Note: the PDK is modified. The flow below ran on ASAP7 with modified .lib files, in which the cells' delays, pin capacitances and power were randomly rescaled. The results are therefore not those of the original ASAP7. The other PDK files (.lef, .gds, wire RC) are unchanged.

<file path="src/rtl/cs_load_sequencer.sv">
// rtl/cs_load_sequencer.sv - control-store loader: fetches 16-bit words, packs 4 per 64-bit word, writes them
module cs_load_sequencer #(
    parameter int LMA_W  = 13,
    parameter int WR_REC = 1
) (
    input  logic             CLK,
    input  logic             RESET,
    input  logic             START,
    output logic             MREQ,
    output logic [LMA_W-1:0] MADDR,
    input  logic             MACK,
    input  logic [15:0]      MDATA,
    output logic             CSWE,
    output logic [LMA_W-3:0] CSADDR,
    output logic [63:0]      CSDATA,
    output logic             LCS_n,
    output logic             BUSY,
    output logic             DONE
);

    localparam logic [2:0] S_IDLE  = 3'd0;
    localparam logic [2:0] S_REQ   = 3'd1;
    localparam logic [2:0] S_WRITE = 3'd2;
    localparam logic [2:0] S_RECOV = 3'd3;
    localparam logic [2:0] S_FIN   = 3'd4;

    localparam logic [1:0] REC_LAST = (WR_REC > 0) ? 2'(WR_REC - 1) : 2'd0;

    logic [2:0]       r_state;
    logic [LMA_W-1:0] r_lma;
    logic [63:0]      r_asm;
    logic [LMA_W-3:0] r_csaddr;
    logic [1:0]       r_rec;
    logic [2:0]       w_post;

    // The LMA wrapping back to zero is the only end-of-load condition.
    assign w_post = (r_lma == '0) ? S_FIN : S_REQ;

    always_ff @(posedge CLK or posedge RESET) begin
        if (RESET) begin
            r_state  <= S_IDLE;
            r_lma    <= '0;
            r_asm    <= '0;
            r_csaddr <= '0;
            r_rec    <= '0;
        end else begin
            case (r_state)
                S_IDLE: begin
                    r_lma <= '0;
                    if (START) r_state <= S_REQ;
                end
                S_REQ: begin
                    if (MACK) begin
                        case (r_lma[1:0])
                            2'd0:    r_asm[63:48] <= MDATA;
                            2'd1:    r_asm[47:32] <= MDATA;
                            2'd2:    r_asm[31:16] <= MDATA;
                            default: r_asm[15:0]  <= MDATA;
                        endcase
                        r_lma <= r_lma + 1'b1;
                        if (r_lma[1:0] == 2'd3) begin
                            r_state  <= S_WRITE;
                            r_csaddr <= r_lma[LMA_W-1:2];
                        end
                    end
                end
                S_WRITE: begin
                    if (WR_REC > 0) begin
                        r_state <= S_RECOV;
                        r_rec   <= REC_LAST;
                    end else begin
                        r_state <= w_post;
                    end
                end
                S_RECOV: begin
                    if (r_rec == 2'd0) r_state <= w_post;
                    else               r_rec   <= r_rec - 1'b1;
                end
                S_FIN:   r_state <= S_IDLE;
                default: r_state <= S_IDLE;
            endcase
        end
    end

    assign MREQ   = (r_state == S_REQ);
    assign MADDR  = r_lma;
    assign CSWE   = (r_state == S_WRITE);
    assign CSADDR = r_csaddr;
    assign CSDATA = r_asm;
    assign LCS_n  = !((r_state == S_REQ) || (r_state == S_WRITE) || (r_state == S_RECOV));
    assign BUSY   = (r_state != S_IDLE);
    assign DONE   = (r_state == S_FIN);

endmodule

</file>
<file path="config.mk">
export PLATFORM = asap7
export DESIGN_NAME = cs_load_sequencer
export DESIGN_NICKNAME = d
export VERILOG_FILES = /design/src/rtl/cs_load_sequencer.sv
export SDC_FILE = /design/constraint.sdc
export NUM_CORES = 1
export LEC_CHECK = 0
export ABC_AREA = 1
export BC_NLDM_LIB_FILES = /design/modified/asap7sc7p5t_AO_RVT_FF_nldm_211120.lib /design/modified/asap7sc7p5t_INVBUF_RVT_FF_nldm_220122.lib /design/modified/asap7sc7p5t_OA_RVT_FF_nldm_211120.lib /design/modified/asap7sc7p5t_SIMPLE_RVT_FF_nldm_211120.lib /design/modified/asap7sc7p5t_SEQ_RVT_FF_nldm_220123.lib
export BUFFER_PORTS_ARGS = -buffer_cell BUFx4_ASAP7_75t_R
export CORE_MARGIN = 1.2
export CORE_UTILIZATION = 40
export CORNER = BC
export DETAILED_ROUTE_END_ITERATION = 8
export SETUP_SLACK_MARGIN = 20.0
export SLEW_MARGIN = 25
export SYNTH_ARGS = -nofsm -noshare
export SYNTH_HDL_FRONTEND = slang
export SYNTH_SLANG_ARGS = --single-unit
</file>
<file path="constraint.sdc">
# times in ps, capacitances in fF
create_clock -name CLK -period 345 [get_ports CLK]
set_input_delay 69 -clock CLK [delete_from_list [all_inputs] [get_ports CLK]]
set_output_delay 69 -clock CLK [all_outputs]
set_load 1 [all_outputs]
</file>
<file path="asap7_excerpts/config.mk">
# Some lines of asap7/config.mk
# A value set with ?= is a default, which the design's own settings replace.
export DONT_USE_CELLS          = *x1p*_ASAP7* *xp*_ASAP7*
export DONT_USE_CELLS          += SDF* ICG*
export IO_PLACER_H             ?= M4
export IO_PLACER_V             ?= M5
export MIN_ROUTING_LAYER       ?= M2
export MIN_CLK_ROUTING_LAYER   ?= M4
export MAX_ROUTING_LAYER       ?= M7
</file>
<file path="asap7_excerpts/tech.lef">
# Some lines of asap7/lef/asap7_tech_1x_201209.lef
LAYER M1
  TYPE ROUTING ;
  DIRECTION VERTICAL ;
  PITCH 0.036 ;
  WIDTH 0.018 ;
END M1
LAYER M2
  TYPE ROUTING ;
  DIRECTION HORIZONTAL ;
  WIDTH 0.018 ;
  PITCH 0.045 0.036 ;
END M2
LAYER M3
  TYPE ROUTING ;
  DIRECTION VERTICAL ;
  PITCH 0.036 ;
  WIDTH 0.018 ;
END M3
LAYER M4
  TYPE ROUTING ;
  DIRECTION HORIZONTAL ;
  PITCH 0.048 ;
  WIDTH 0.024 ;
END M4
LAYER M5
  TYPE ROUTING ;
  DIRECTION VERTICAL ;
  PITCH 0.048 ;
  WIDTH 0.024 ;
END M5
LAYER M6
  TYPE ROUTING ;
  DIRECTION HORIZONTAL ;
  PITCH 0.064 ;
  WIDTH 0.032 ;
END M6
LAYER M7
  TYPE ROUTING ;
  DIRECTION VERTICAL ;
  PITCH 0.064 ;
  WIDTH 0.032 ;
  TYPE ROUTING ;
  DIRECTION VERTICAL ;
END M7
# Some lines of asap7/lef/asap7sc7p5t_28_R_1x_220121a.lef
SITE asap7sc7p5t
  CLASS CORE ;
  SIZE 0.054 BY 0.270 ;
END asap7sc7p5t
</file>
<file path="asap7_excerpts/setRC.tcl">
# Some lines of asap7/setRC.tcl
# Resistance in kohm and capacitance in fF, per um of wire. Final timing uses extracted values instead.
set_layer_rc -layer M2 -resistance 4.62311E-02 -capacitance 1.84542E-01
set_layer_rc -layer M3 -resistance 3.63251E-02 -capacitance 1.53955E-01
set_layer_rc -layer M4 -resistance 2.03083E-02 -capacitance 1.89434E-01
set_layer_rc -layer M5 -resistance 1.93005E-02 -capacitance 1.71593E-01
set_layer_rc -layer M6 -resistance 1.18619E-02 -capacitance 1.76146E-01
set_layer_rc -layer M7 -resistance 1.25311E-02 -capacitance 1.47030E-01
set_wire_rc -signal -resistance 3.23151E-02 -capacitance 1.73323E-01
set_wire_rc -clock -resistance 5.13971E-02 -capacitance 1.44549E-01
</file>
<file path="asap7_excerpts/modified/cells.lib">
/* modified .lib: these are not the original PDK's values */
/* Excerpt of the modified library that the flow read. Cells: for some kinds of gate, the type with
   the most instances after synthesis. Some cells of the worst setup path after synthesis are
   included. Delay tables are given for some arcs of that path, cut to the rows and columns near its
   slews and loads. Where several tables fit an arc's edges, the slowest sets its delay; tables that
   set no delay on this path are left out. The other tables are samples, cut to their first index
   points. All files have the units and conditions of the first. Everything else is left out. */
/* /design/modified/asap7sc7p5t_AO_RVT_FF_nldm_211120.lib (modified) */
library (asap7sc7p5t_AO_RVT_FF_nldm_211120) {
  delay_model : table_lookup;
  capacitive_load_unit (1,ff);
  leakage_power_unit : "1pW";
  time_unit : "1ps";
  voltage_unit : "1V";
  input_threshold_pct_fall : 50;
  input_threshold_pct_rise : 50;
  nom_voltage : 0.77;
  output_threshold_pct_fall : 50;
  output_threshold_pct_rise : 50;
  slew_lower_threshold_pct_fall : 10;
  slew_lower_threshold_pct_rise : 10;
  slew_upper_threshold_pct_fall : 90;
  slew_upper_threshold_pct_rise : 90;
  lu_table_template (delay_template_7x7_x1) {
    variable_1 : input_net_transition;
    variable_2 : total_output_net_capacitance;
  }
  cell (AO21x2_ASAP7_75t_R) {
    area : 0.10206;
    leakage_power () {
      value : 149.763;
    }
    pin (Y) {
      direction : output;
      function : "(A1 * A2) + (B)";
      timing () {
        related_pin : "A1";
        timing_sense : positive_unate;
        timing_type : combinational;
        cell_rise (delay_template_7x7_x1) {
          index_1 ("5, 10");
          index_2 ("1.44, 2.88, 5.76");
          values ( \
            "20.9731, 24.5167, 30.6218", \
            "22.2702, 25.8131, 31.9102" \
          );
        }
      }
    }
    pin (A1) {
      direction : input;
      capacitance : 0.563868;
    }
    pin (A2) {
      direction : input;
      capacitance : 0.578358;
    }
    pin (B) {
      direction : input;
      capacitance : 0.578588;
    }
  }
}
/* /design/modified/asap7sc7p5t_INVBUF_RVT_FF_nldm_220122.lib (modified) */
library (asap7sc7p5t_INVBUF_RVT_FF_nldm_211120) {
  lu_table_template (delay_template_7x7_x1) {
    variable_1 : input_net_transition;
    variable_2 : total_output_net_capacitance;
  }
  power_lut_template (power_template_7x7_x1) {
    variable_1 : input_transition_time;
    variable_2 : total_output_net_capacitance;
  }
  cell (BUFx12f_ASAP7_75t_R) {
    area : 0.26244;
    pin (Y) {
      direction : output;
      function : "A";
      timing () {
        related_pin : "A";
        timing_sense : positive_unate;
        timing_type : combinational;
        cell_rise (delay_template_7x7_x1) {
          index_1 ("10, 20, 40");
          index_2 ("11.52, 23.04, 46.08");
          values ( \
            "25.5957, 31.0242, 40.9191", \
            "29.837, 35.2884, 45.2053", \
            "35.6526, 41.1959, 51.1852" \
          );
        }
      }
    }
    pin (A) {
      direction : input;
      capacitance : 2.78387;
    }
  }
  cell (BUFx6f_ASAP7_75t_R) {
    area : 0.1458;
    leakage_power () {
      value : 250.493;
    }
    pin (Y) {
      direction : output;
      function : "A";
    }
    pin (A) {
      direction : input;
      capacitance : 1.42648;
    }
  }
  cell (INVx1_ASAP7_75t_R) {
    area : 0.04374;
    leakage_power () {
      value : 42.0749;
    }
    pin (Y) {
      direction : output;
      function : "!A";
      timing () {
        related_pin : "A";
        timing_sense : negative_unate;
        timing_type : combinational;
        cell_rise (delay_template_7x7_x1) {
          index_1 ("5, 10, 20");
          index_2 ("0.72, 1.44");
          values ( \
            "6.94988, 9.59248", \
            "8.92764, 11.8428", \
            "11.7266, 15.5987" \
          );
        }
      }
      internal_power () {
        related_pin : "A";
        rise_power (power_template_7x7_x1) {
          index_1 ("5, 10, 20");
          index_2 ("0.72, 1.44");
          values ( \
            "0.151431, 0.15596", \
            "0.145802, 0.148527", \
            "0.147768, 0.148833" \
          );
        }
      }
    }
    pin (A) {
      direction : input;
      capacitance : 0.69739;
    }
  }
}
/* /design/modified/asap7sc7p5t_OA_RVT_FF_nldm_211120.lib (modified) */
library (asap7sc7p5t_OA_RVT_FF_nldm_211120) {
  lu_table_template (delay_template_7x7_x1) {
    variable_1 : input_net_transition;
    variable_2 : total_output_net_capacitance;
  }
  power_lut_template (power_template_7x7_x1) {
    variable_1 : input_transition_time;
    variable_2 : total_output_net_capacitance;
  }
  cell (OAI21x1_ASAP7_75t_R) {
    area : 0.11664;
    leakage_power () {
      value : 184.981;
    }
    pin (Y) {
      direction : output;
      function : "(!A1 * !A2) + (!B)";
      timing () {
        related_pin : "B";
        timing_sense : negative_unate;
        timing_type : combinational;
        when : "(!A1 * A2)";
        cell_rise (delay_template_7x7_x1) {
          index_1 ("10, 20, 40");
          index_2 ("0.72, 1.44");
          values ( \
            "6.4051, 7.85603", \
            "8.33522, 10.3087", \
            "10.9552, 13.6389" \
          );
        }
      }
      internal_power () {
        related_pin : "B";
        when : "(!A1 * A2)";
        rise_power (power_template_7x7_x1) {
          index_1 ("5, 10");
          index_2 ("0.72, 1.44");
          values ( \
            "0.434881, 0.44329", \
            "0.424807, 0.429881" \
          );
        }
      }
    }
    pin (A1) {
      direction : input;
      capacitance : 1.68533;
    }
    pin (A2) {
      direction : input;
      capacitance : 1.46733;
    }
    pin (B) {
      direction : input;
      capacitance : 1.87529;
    }
  }
}
/* /design/modified/asap7sc7p5t_SIMPLE_RVT_FF_nldm_211120.lib (modified) */
library (asap7sc7p5t_SIMPLE_RVT_FF_nldm_250407) {
  lu_table_template (delay_template_7x7) {
    variable_1 : input_net_transition;
    variable_2 : total_output_net_capacitance;
  }
  cell (AND3x1_ASAP7_75t_R) {
    area : 0.08748;
    cell_leakage_power : 133.478;
    leakage_power () {
      value : 133.478;
    }
    pin (Y) {
      direction : output;
      function : "(A * B * C)";
      timing () {
        related_pin : "A";
        timing_sense : positive_unate;
        timing_type : combinational;
        cell_rise (delay_template_7x7) {
          index_1 ("5, 10");
          index_2 ("0.72, 1.44");
          values ( \
            "20.524, 23.8597", \
            "22.1603, 25.4774" \
          );
        }
      }
    }
    pin (A) {
      direction : input;
      capacitance : 0.666388;
    }
    pin (B) {
      direction : input;
      capacitance : 0.624696;
    }
    pin (C) {
      direction : input;
      capacitance : 0.658325;
    }
  }
  cell (NAND2x1_ASAP7_75t_R) {
    area : 0.08748;
    cell_leakage_power : 133.632;
    leakage_power () {
      value : 133.632;
    }
    pin (Y) {
      direction : output;
      function : "(!A) + (!B)";
    }
    pin (A) {
      direction : input;
      capacitance : 1.23004;
    }
    pin (B) {
      direction : input;
      capacitance : 1.23183;
    }
  }
  cell (NAND2x2_ASAP7_75t_R) {
    area : 0.1458;
    pin (Y) {
      direction : output;
      function : "(!A) + (!B)";
      timing () {
        related_pin : "A";
        timing_sense : negative_unate;
        timing_type : combinational;
        cell_rise (delay_template_7x7) {
          index_1 ("20, 40, 80");
          index_2 ("2.88, 5.76, 11.52");
          values ( \
            "15.8273, 20.2683, 28.6362", \
            "21.0624, 26.8534, 36.1984", \
            "28.6738, 36.2867, 48.5311" \
          );
        }
      }
    }
    pin (A) {
      direction : input;
      capacitance : 2.39296;
    }
    pin (B) {
      direction : input;
      capacitance : 2.53281;
    }
  }
  cell (NOR2x1_ASAP7_75t_R) {
    area : 0.08748;
    cell_leakage_power : 86.2411;
    leakage_power () {
      value : 86.2411;
    }
    pin (Y) {
      direction : output;
      function : "(!A * !B)";
    }
    pin (A) {
      direction : input;
      capacitance : 1.31822;
    }
    pin (B) {
      direction : input;
      capacitance : 1.33607;
    }
  }
  cell (NOR2x2_ASAP7_75t_R) {
    area : 0.1458;
    pin (Y) {
      direction : output;
      function : "(!A * !B)";
      timing () {
        related_pin : "B";
        timing_sense : negative_unate;
        timing_type : combinational;
        cell_fall (delay_template_7x7) {
          index_1 ("10, 20, 40");
          index_2 ("2.88, 5.76, 11.52, 23.04");
          values ( \
            "10.381, 14.3643, 22.0859, 37.3153", \
            "13.0549, 17.7939, 25.6273, 40.9087", \
            "16.5546, 22.7502, 32.4577, 48.1562" \
          );
        }
      }
    }
    pin (A) {
      direction : input;
      capacitance : 2.55106;
    }
    pin (B) {
      direction : input;
      capacitance : 2.69416;
    }
  }
  cell (OR4x1_ASAP7_75t_R) {
    area : 0.10206;
    cell_leakage_power : 78.5336;
    leakage_power () {
      value : 78.5336;
    }
    pin (Y) {
      direction : output;
      function : "(A) + (B) + (C) + (D)";
      timing () {
        related_pin : "A";
        timing_sense : positive_unate;
        timing_type : combinational;
        cell_rise (delay_template_7x7) {
          index_1 ("5, 10");
          index_2 ("0.72, 1.44, 2.88");
          values ( \
            "9.86772, 11.9051, 15.7262", \
            "11.2776, 13.3175, 17.1497" \
          );
        }
      }
    }
    pin (A) {
      direction : input;
      capacitance : 0.827732;
    }
    pin (B) {
      direction : input;
      capacitance : 0.773193;
    }
    pin (C) {
      direction : input;
      capacitance : 0.771541;
    }
    pin (D) {
      direction : input;
      capacitance : 0.794358;
    }
  }
  cell (TIEHIx1_ASAP7_75t_R) {
    area : 0.04374;
    cell_leakage_power : 0.882143;
    leakage_power () {
      value : 0.882143;
    }
    pin (H) {
      direction : output;
      function : "1";
    }
  }
}
/* /design/modified/asap7sc7p5t_SEQ_RVT_FF_nldm_220123.lib (modified) */
library (asap7sc7p5t_SEQ_RVT_FF_nldm_220123) {
  lu_table_template (delay_template_7x7) {
    variable_1 : input_net_transition;
    variable_2 : total_output_net_capacitance;
  }
  power_lut_template (passive_power_template_7x1) {
    variable_1 : input_transition_time;
  }
  cell (DFFASRHQNx1_ASAP7_75t_R) {
    area : 0.37908;
    leakage_power () {
      value : 377.529;
    }
    pin (QN) {
      direction : output;
      function : "IQN";
      timing () {
        related_pin : "CLK";
        timing_sense : non_unate;
        timing_type : rising_edge;
        cell_fall (delay_template_7x7) {
          index_1 ("5, 10, 20");
          index_2 ("2.88, 5.76");
          values ( \
            "57.9782, 69.9235", \
            "59.8852, 71.8269", \
            "63.3629, 75.3052" \
          );
        }
      }
    }
    pin (CLK) {
      direction : input;
      capacitance : 0.633972;
      internal_power () {
        when : "(!D * !RESETN * !SETN * !QN)";
        rise_power (passive_power_template_7x1) {
          index_1 ("5, 10");
          values ( \
            "0.525165, 0.517566" \
          );
        }
      }
    }
    pin (D) {
      direction : input;
      capacitance : 0.785521;
    }
    pin (RESETN) {
      direction : input;
      capacitance : 1.01167;
    }
    pin (SETN) {
      direction : input;
      capacitance : 1.46722;
    }
    ff (IQN,IQNN) {
      clear : "!SETN";
      clocked_on : "CLK";
      next_state : "!D";
      preset : "!RESETN";
    }
  }
}
</file>
Results with the modified .lib:
-- Word level (Yosys, flattened, before mapping)
Index checks and enable logic that the tools add are counted.
- register bits after elaboration: 93
- word-level logic and storage cells: 52
- add/sub/neg operators: 2
- equality and inequality tests: 12
- multiplexer cells: 10
- bitwise gates (word level): 1
- reduce and logical (&&, ||, !) cells: 19
- operators by type and width (kind ; count):
    $pmux W13 S2 ; 1
    $mux W3 ; 5
    $reduce_and A3 Y1 ; 5
    $add A13 B1 Y13 const B ; 1
    $logic_not A13 Y1 ; 1
    $mux W13 ; 1
    $pmux W3 S4 ; 1
    $eq A3 B2 Y1 const B ; 2
    $ne A2 B2 Y1 const B ; 3
    $eq A2 B2 Y1 const B ; 2
    $logic_not A2 Y1 ; 2
    $ne A2 B1 Y1 const B ; 2
    $pmux W2 S2 ; 1
    $reduce_and A2 Y1 ; 2
    $reduce_and A4 Y1 ; 1
    $reduce_bool A2 Y1 ; 2
    $eq A3 B1 Y1 const B ; 1
    $eq A3 B3 Y1 const B ; 1
    $logic_not A3 Y1 ; 1
    $reduce_bool A3 Y1 ; 1
    $reduce_or A3 Y1 ; 1
    $eq A2 B1 Y1 const B ; 1
    $logic_or A1 B1 Y1 ; 2
    $mux W2 ; 1
    3 further kinds ; 3

-- Logic depth before layout (Yosys ltp)
- depth in word-level cells: 4
- mapped depth: 9

-- Worst setup path after synthesis
Ideal clock, no wire load.
- kind: flip-flop to flip-flop
- from: register r_state[2]
- to: register r_asm[51], in the netlist CSDATA[51]
- library setup time: 19.7 ps
- data arrival time: 238.5 ps
- slack: 86.8 ps
- stages on the path, launching flop included: 9
- path buffers: 1
- clock period less this slack: 258.2 ps
- cell sequence: DFFASRHQNx1 -> NAND2x2 -> NOR2x2 -> NAND2x2 -> NOR2x2 -> NAND2x2 -> BUFx12f -> NAND2x2 -> OAI21x1
- word-level cells in the longest chain between the ends: 2
- RTL lines (item ; RTL line ; RTL):
    from (decl) ; 29 ; logic [2:0] r_state;
    from (signal assigned) ; 72 ; r_state <= w_post;
    from (signal assigned) ; 76 ; if (r_rec == 2'd0) r_state <= w_post;
    $eq A3 B1 Y1 ; - ;
    net MREQ ; 9 ; output logic MREQ,
    $reduce_and A3 Y1 (no source line) ; - ;
    to (signal assigned) ; 43 ; r_asm <= '0;
    to (signal assigned) ; 55 ; 2'd0: r_asm[63:48] <= MDATA;
    to (decl) ; 31 ; logic [63:0] r_asm;
The timed path passes the listed nets, and every way through them passes these cells.
A chain may end at the register's enable or synchronous reset.

-- Worst setup path in the final report
- from: register r_state[0]
- to: output BUSY
- word-level cells in the longest chain between the ends: 1
- RTL lines (item ; RTL line ; RTL):
    $reduce_bool A3 Y1 ; 91 ; assign BUSY = (r_state != S_IDLE);
    to (decl) ; 17 ; output logic BUSY,
Every way passes these cells.

-- Cells and area after synthesis, for the excerpt's cell types
- instances and area (cell type ; count ; total area (µm²)):
    INVx1 ; 112 ; 4.899
    DFFASRHQNx1 ; 93 ; 35.254
    OAI21x1 ; 57 ; 6.648
    NOR2x1 ; 52 ; 4.549
    NAND2x1 ; 49 ; 4.287
    NAND2x2 ; 33 ; 4.811
    AO21x2 ; 23 ; 2.347
    BUFx6f ; 11 ; 1.604
    BUFx12f ; 7 ; 1.837
    AND3x1 ; 5 ; 0.437
    NOR2x2 ; 4 ; 0.583
    OR4x1 ; 4 ; 0.408
    TIEHIx1 ; 1 ; 0.044
    types not in the excerpt (14) ; 45 ; 4.359
    total ; 496 ; 72.069

-- Worst setup path after synthesis, arc by arc
Ideal clock, no wire load.
- kind: flip-flop to flip-flop
- launch clock arrival: 0.0 ps
- arc by arc (cell type ; pins ; transitions ; input transition (ps) ; fanout ; load (fF) ; cell delay (ps)):
    DFFASRHQNx1 ; CLK to QN ; rise to fall ; 0.0 ; 4 ; 5.40 ; 66.5
    NAND2x2 ; A to Y ; fall to rise ; 48.1 ; 5 ; 6.58 ; 30.2
    NOR2x2 ; B to Y ; rise to fall ; 35.8 ; 6 ; 6.95 ; 23.6
    NAND2x2 ; B to Y ; fall to rise ; 28.8 ; 1 ; 2.69 ; 15.5
    NOR2x2 ; B to Y ; rise to fall ; 17.6 ; 3 ; 5.64 ; 16.8
    NAND2x2 ; B to Y ; fall to rise ; 27.7 ; 5 ; 9.45 ; 26.9
    BUFx12f ; A to Y ; rise to rise ; 37.6 ; 10 ; 25.28 ; 41.5
    NAND2x2 ; B to Y ; rise to fall ; 32.4 ; 1 ; 1.88 ; 10.2
    OAI21x1 ; B to Y ; fall to rise ; 13.5 ; 1 ; 0.79 ; 7.2
- data arrival time: 238.5 ps
- required time: 325.3 ps
- slack: 86.8 ps

Results with the modified .lib:
==> metrics.cfg <==
[yosys]
seq_area_frac_synth_pct=48.9
synth_ff_type=DFFASRHQNx1
avgSynthCellArea_sq_um=0.145
synth-seq-cells=93
netlist_area_sq_um=72.1
synth_cells=496
synthArstFlopShare_pct=100
ys_warn_count=1
synth_cell_types=27

[layout]
drive_gt1_share_pct=34.4
final_net_count=751
stdcell_count=833
diodes=0
area_growth_pct=28.6

[global_route]
grt_pass1_vias=4517
grt_pass1_wl_mm=2.31
grt_use_total_pct=7.24
grt_max_degree=36
grt_overflow=0

[sta]
clock_skew_ps=6.58
final.period_utilization_pct=96.7
setup_tns_ps=0
hold_viol=0
maxSlewViolCount=0
rsz0062_at_grt=true
finalSetupViolCount=0
tightest_slew_ps=138
relSlewSlack_pct=56.7
final.min_clock_period_ps=334
timing.fmax_mhz=3000

[hold_path]
min_path_type=input pin to async pin

[worst_setup_path]
cp-startpoint=r_state[0]$_DFFE_PP0P_
r2r_slack_ps=33
reg2reg_from=r_state[0]$_DFFE_PP0P_
critPathKind=register to primary output
end_kind=primary output
cp_max_fo=4
cp-start-kind=register
worst_ep_required_time_ps=276
worstPathArrival_ps=265

[clocking]
ctsHoldBuffers=0
clk_pin_slew_ps=39
clock_path_buffers=2
cts_sinks=93
clock_latency_ps=91
cts_tree=done
h-tree-depth=3
cts_buffers=9
cts-root-buf=BUFx4

[power_and_ir_drop]
finalPower_uw=2490
p_per_area_mw_per_mm2=26800
peakVddDrop_mv=5.32
p_leak_uw=0.0695

[drt]
dr.pass1.iters=3
wl_per_cell_um=1.72
final_antenna_net_count=0
viasPerCell=5.71
drcViolationCount=0
wirelength_mm=1.43
num_vias=4756
drtIter0Drc=122

[die]
start_util_pct=40.8
die_y_um=15.8
rows=49
core-area_sq_um=176
dieArea_sq_um=250
die_w_um=15.8
io_pins=113

[placed_design]
dp_cells=785
place_hpwl_mm=1.10
routabilityCongestion=0.528
portBuffers=112

[run_status]
outcome=finished, final reports clean

[job]
cap_violations=0

==> cells in the final DEF (no fill, tap or decap), drive strengths merged <==
master and instances:
AO21 33, OAI21 57, OR3 1, OR5 1
BUF 166, NAND2 82, OR2 1, NOR2 56
NOR3 1, AOI21 5, NAND3 4, AND2 4
OR4 4, AND3 5, TIEHI 93, OA21 4
CKINVDC 1, DFFASRHQN 93, INV 124
==> synthesized netlist by cell type, types with 5 or more instances <==
library cell	n	area, sq um
AND3x1	5	0.437
AO21x1	10	0.875
AO21x2	23	2.35
AOI21x1	5	0.583
BUFx12f	7	1.84
BUFx6f	11	1.60
DFFASRHQNx1	93	35.3
INVx1	112	4.90
INVx2	5	0.292
NAND2x1	49	4.29
NAND2x2	33	4.81
NOR2x1	52	4.55
OAI21x1	57	6.65
==> critical path, stage by stage, from the launching register on <==
cell         delay [ps]
DFFASRHQNx1          73
BUFx3                38
INVx3                13
NOR2x2               15
INVx3                12
BUFx6f               22
==> flip-flops by register name, indices dropped and copies added, names as in the netlist <==
name and count:
MADDR 13, r_rec 2, r_state 3, CSADDR 11
CSDATA 64
==> where the power goes <==
| part | total (uW) | switching (uW) | leakage (uW) | internal [uW] |
|---|---|---|---|---|
| registers | 996 | 56.9 | 0.0203 | 939 |
| logic | 1240 | 601 | 0.0480 | 639 |
| clock network | 251 | 172 | 0.00120 | 78.7 |
| total | 2490 | 830 | 0.0695 | 1660 |
==> kinds of logic after synthesis <==
logic type	synth area share [%]
simple gates	22.9
other cells	0.0607
flops	48.9
buf+inv	13.0
compound gates	15.1
==> per-layer routing <==
metal	routed length, um	vias to the layer above	part of all wire, %	track usage [%]
M7	0	-	0	0
M6	0	0	0	0
M5	55	0	3.8	2.44
M4	139	64	9.7	2.47
M3	679	240	47	14.0
M2	559	2609	39	16.6
M1	-	1843	-	-
==> worst paths after layout <==
kind,cells after the start,endpoint
worst max-delay path,5,BUSY
worst min-delay path,2,CSDATA[35]$_DFFE_PP0P_
worst max register to register,9,MADDR[7]$_DFFE_PP0P_
worst min register to register,1,r_rec[1]$_DFFE_PP0P_
max in group asynchronous,3,CSDATA[18]$_DFFE_PP0P_
min in group CLK,3,CSDATA[42]$_DFFE_PP0P_
==> final cells by class <==
| type | instances | area, sq um |
|---|---|---|
| fill | 933 | 83.8 |
| sequential | 93 | 35.3 |
| multi-input combinational | 258 | 27.5 |
| timing repair buffer | 157 | 15.9 |
| inverter | 119 | 5.39 |
| tie | 93 | 4.07 |
| tap | 98 | 2.86 |
| clock buffer | 9 | 0.919 |
| clock inverter | 6 | 0.758 |
==> through the flow <==
| step | setup slack, ps | cell area (sq um) | utilization (%) | hold WS (ps) |
|---|---|---|---|---|
| 2_1_floorplan | 86.8 | 76.1 | - | 49.8 |
| 6_report | 11.3 | 92.7 | 52.5 | 12.2 |
| 5_1_grt | 0.0263 | 92.7 | 52.5 | 6.43 |
| 3_3_place_gp | 42.7 | 87.8 | 49.8 | 51.4 |
| 4_1_cts | 6.74 | 90.6 | 51.4 | 9.85 |
| 3_5_place_dp | 39.0 | 87.8 | 49.8 | 53.1 |
==> timing repair <==
item | 4_1_cts | 5_1_grt
setup buffers | 11 | 22
hold endpoints to repair | 0 | 0
pin swaps | 2 | 2
setup endpoints to repair | 9 | 11
resized for setup | 7 | 4
No activity file was read; power rests on OpenSTA's default activity.
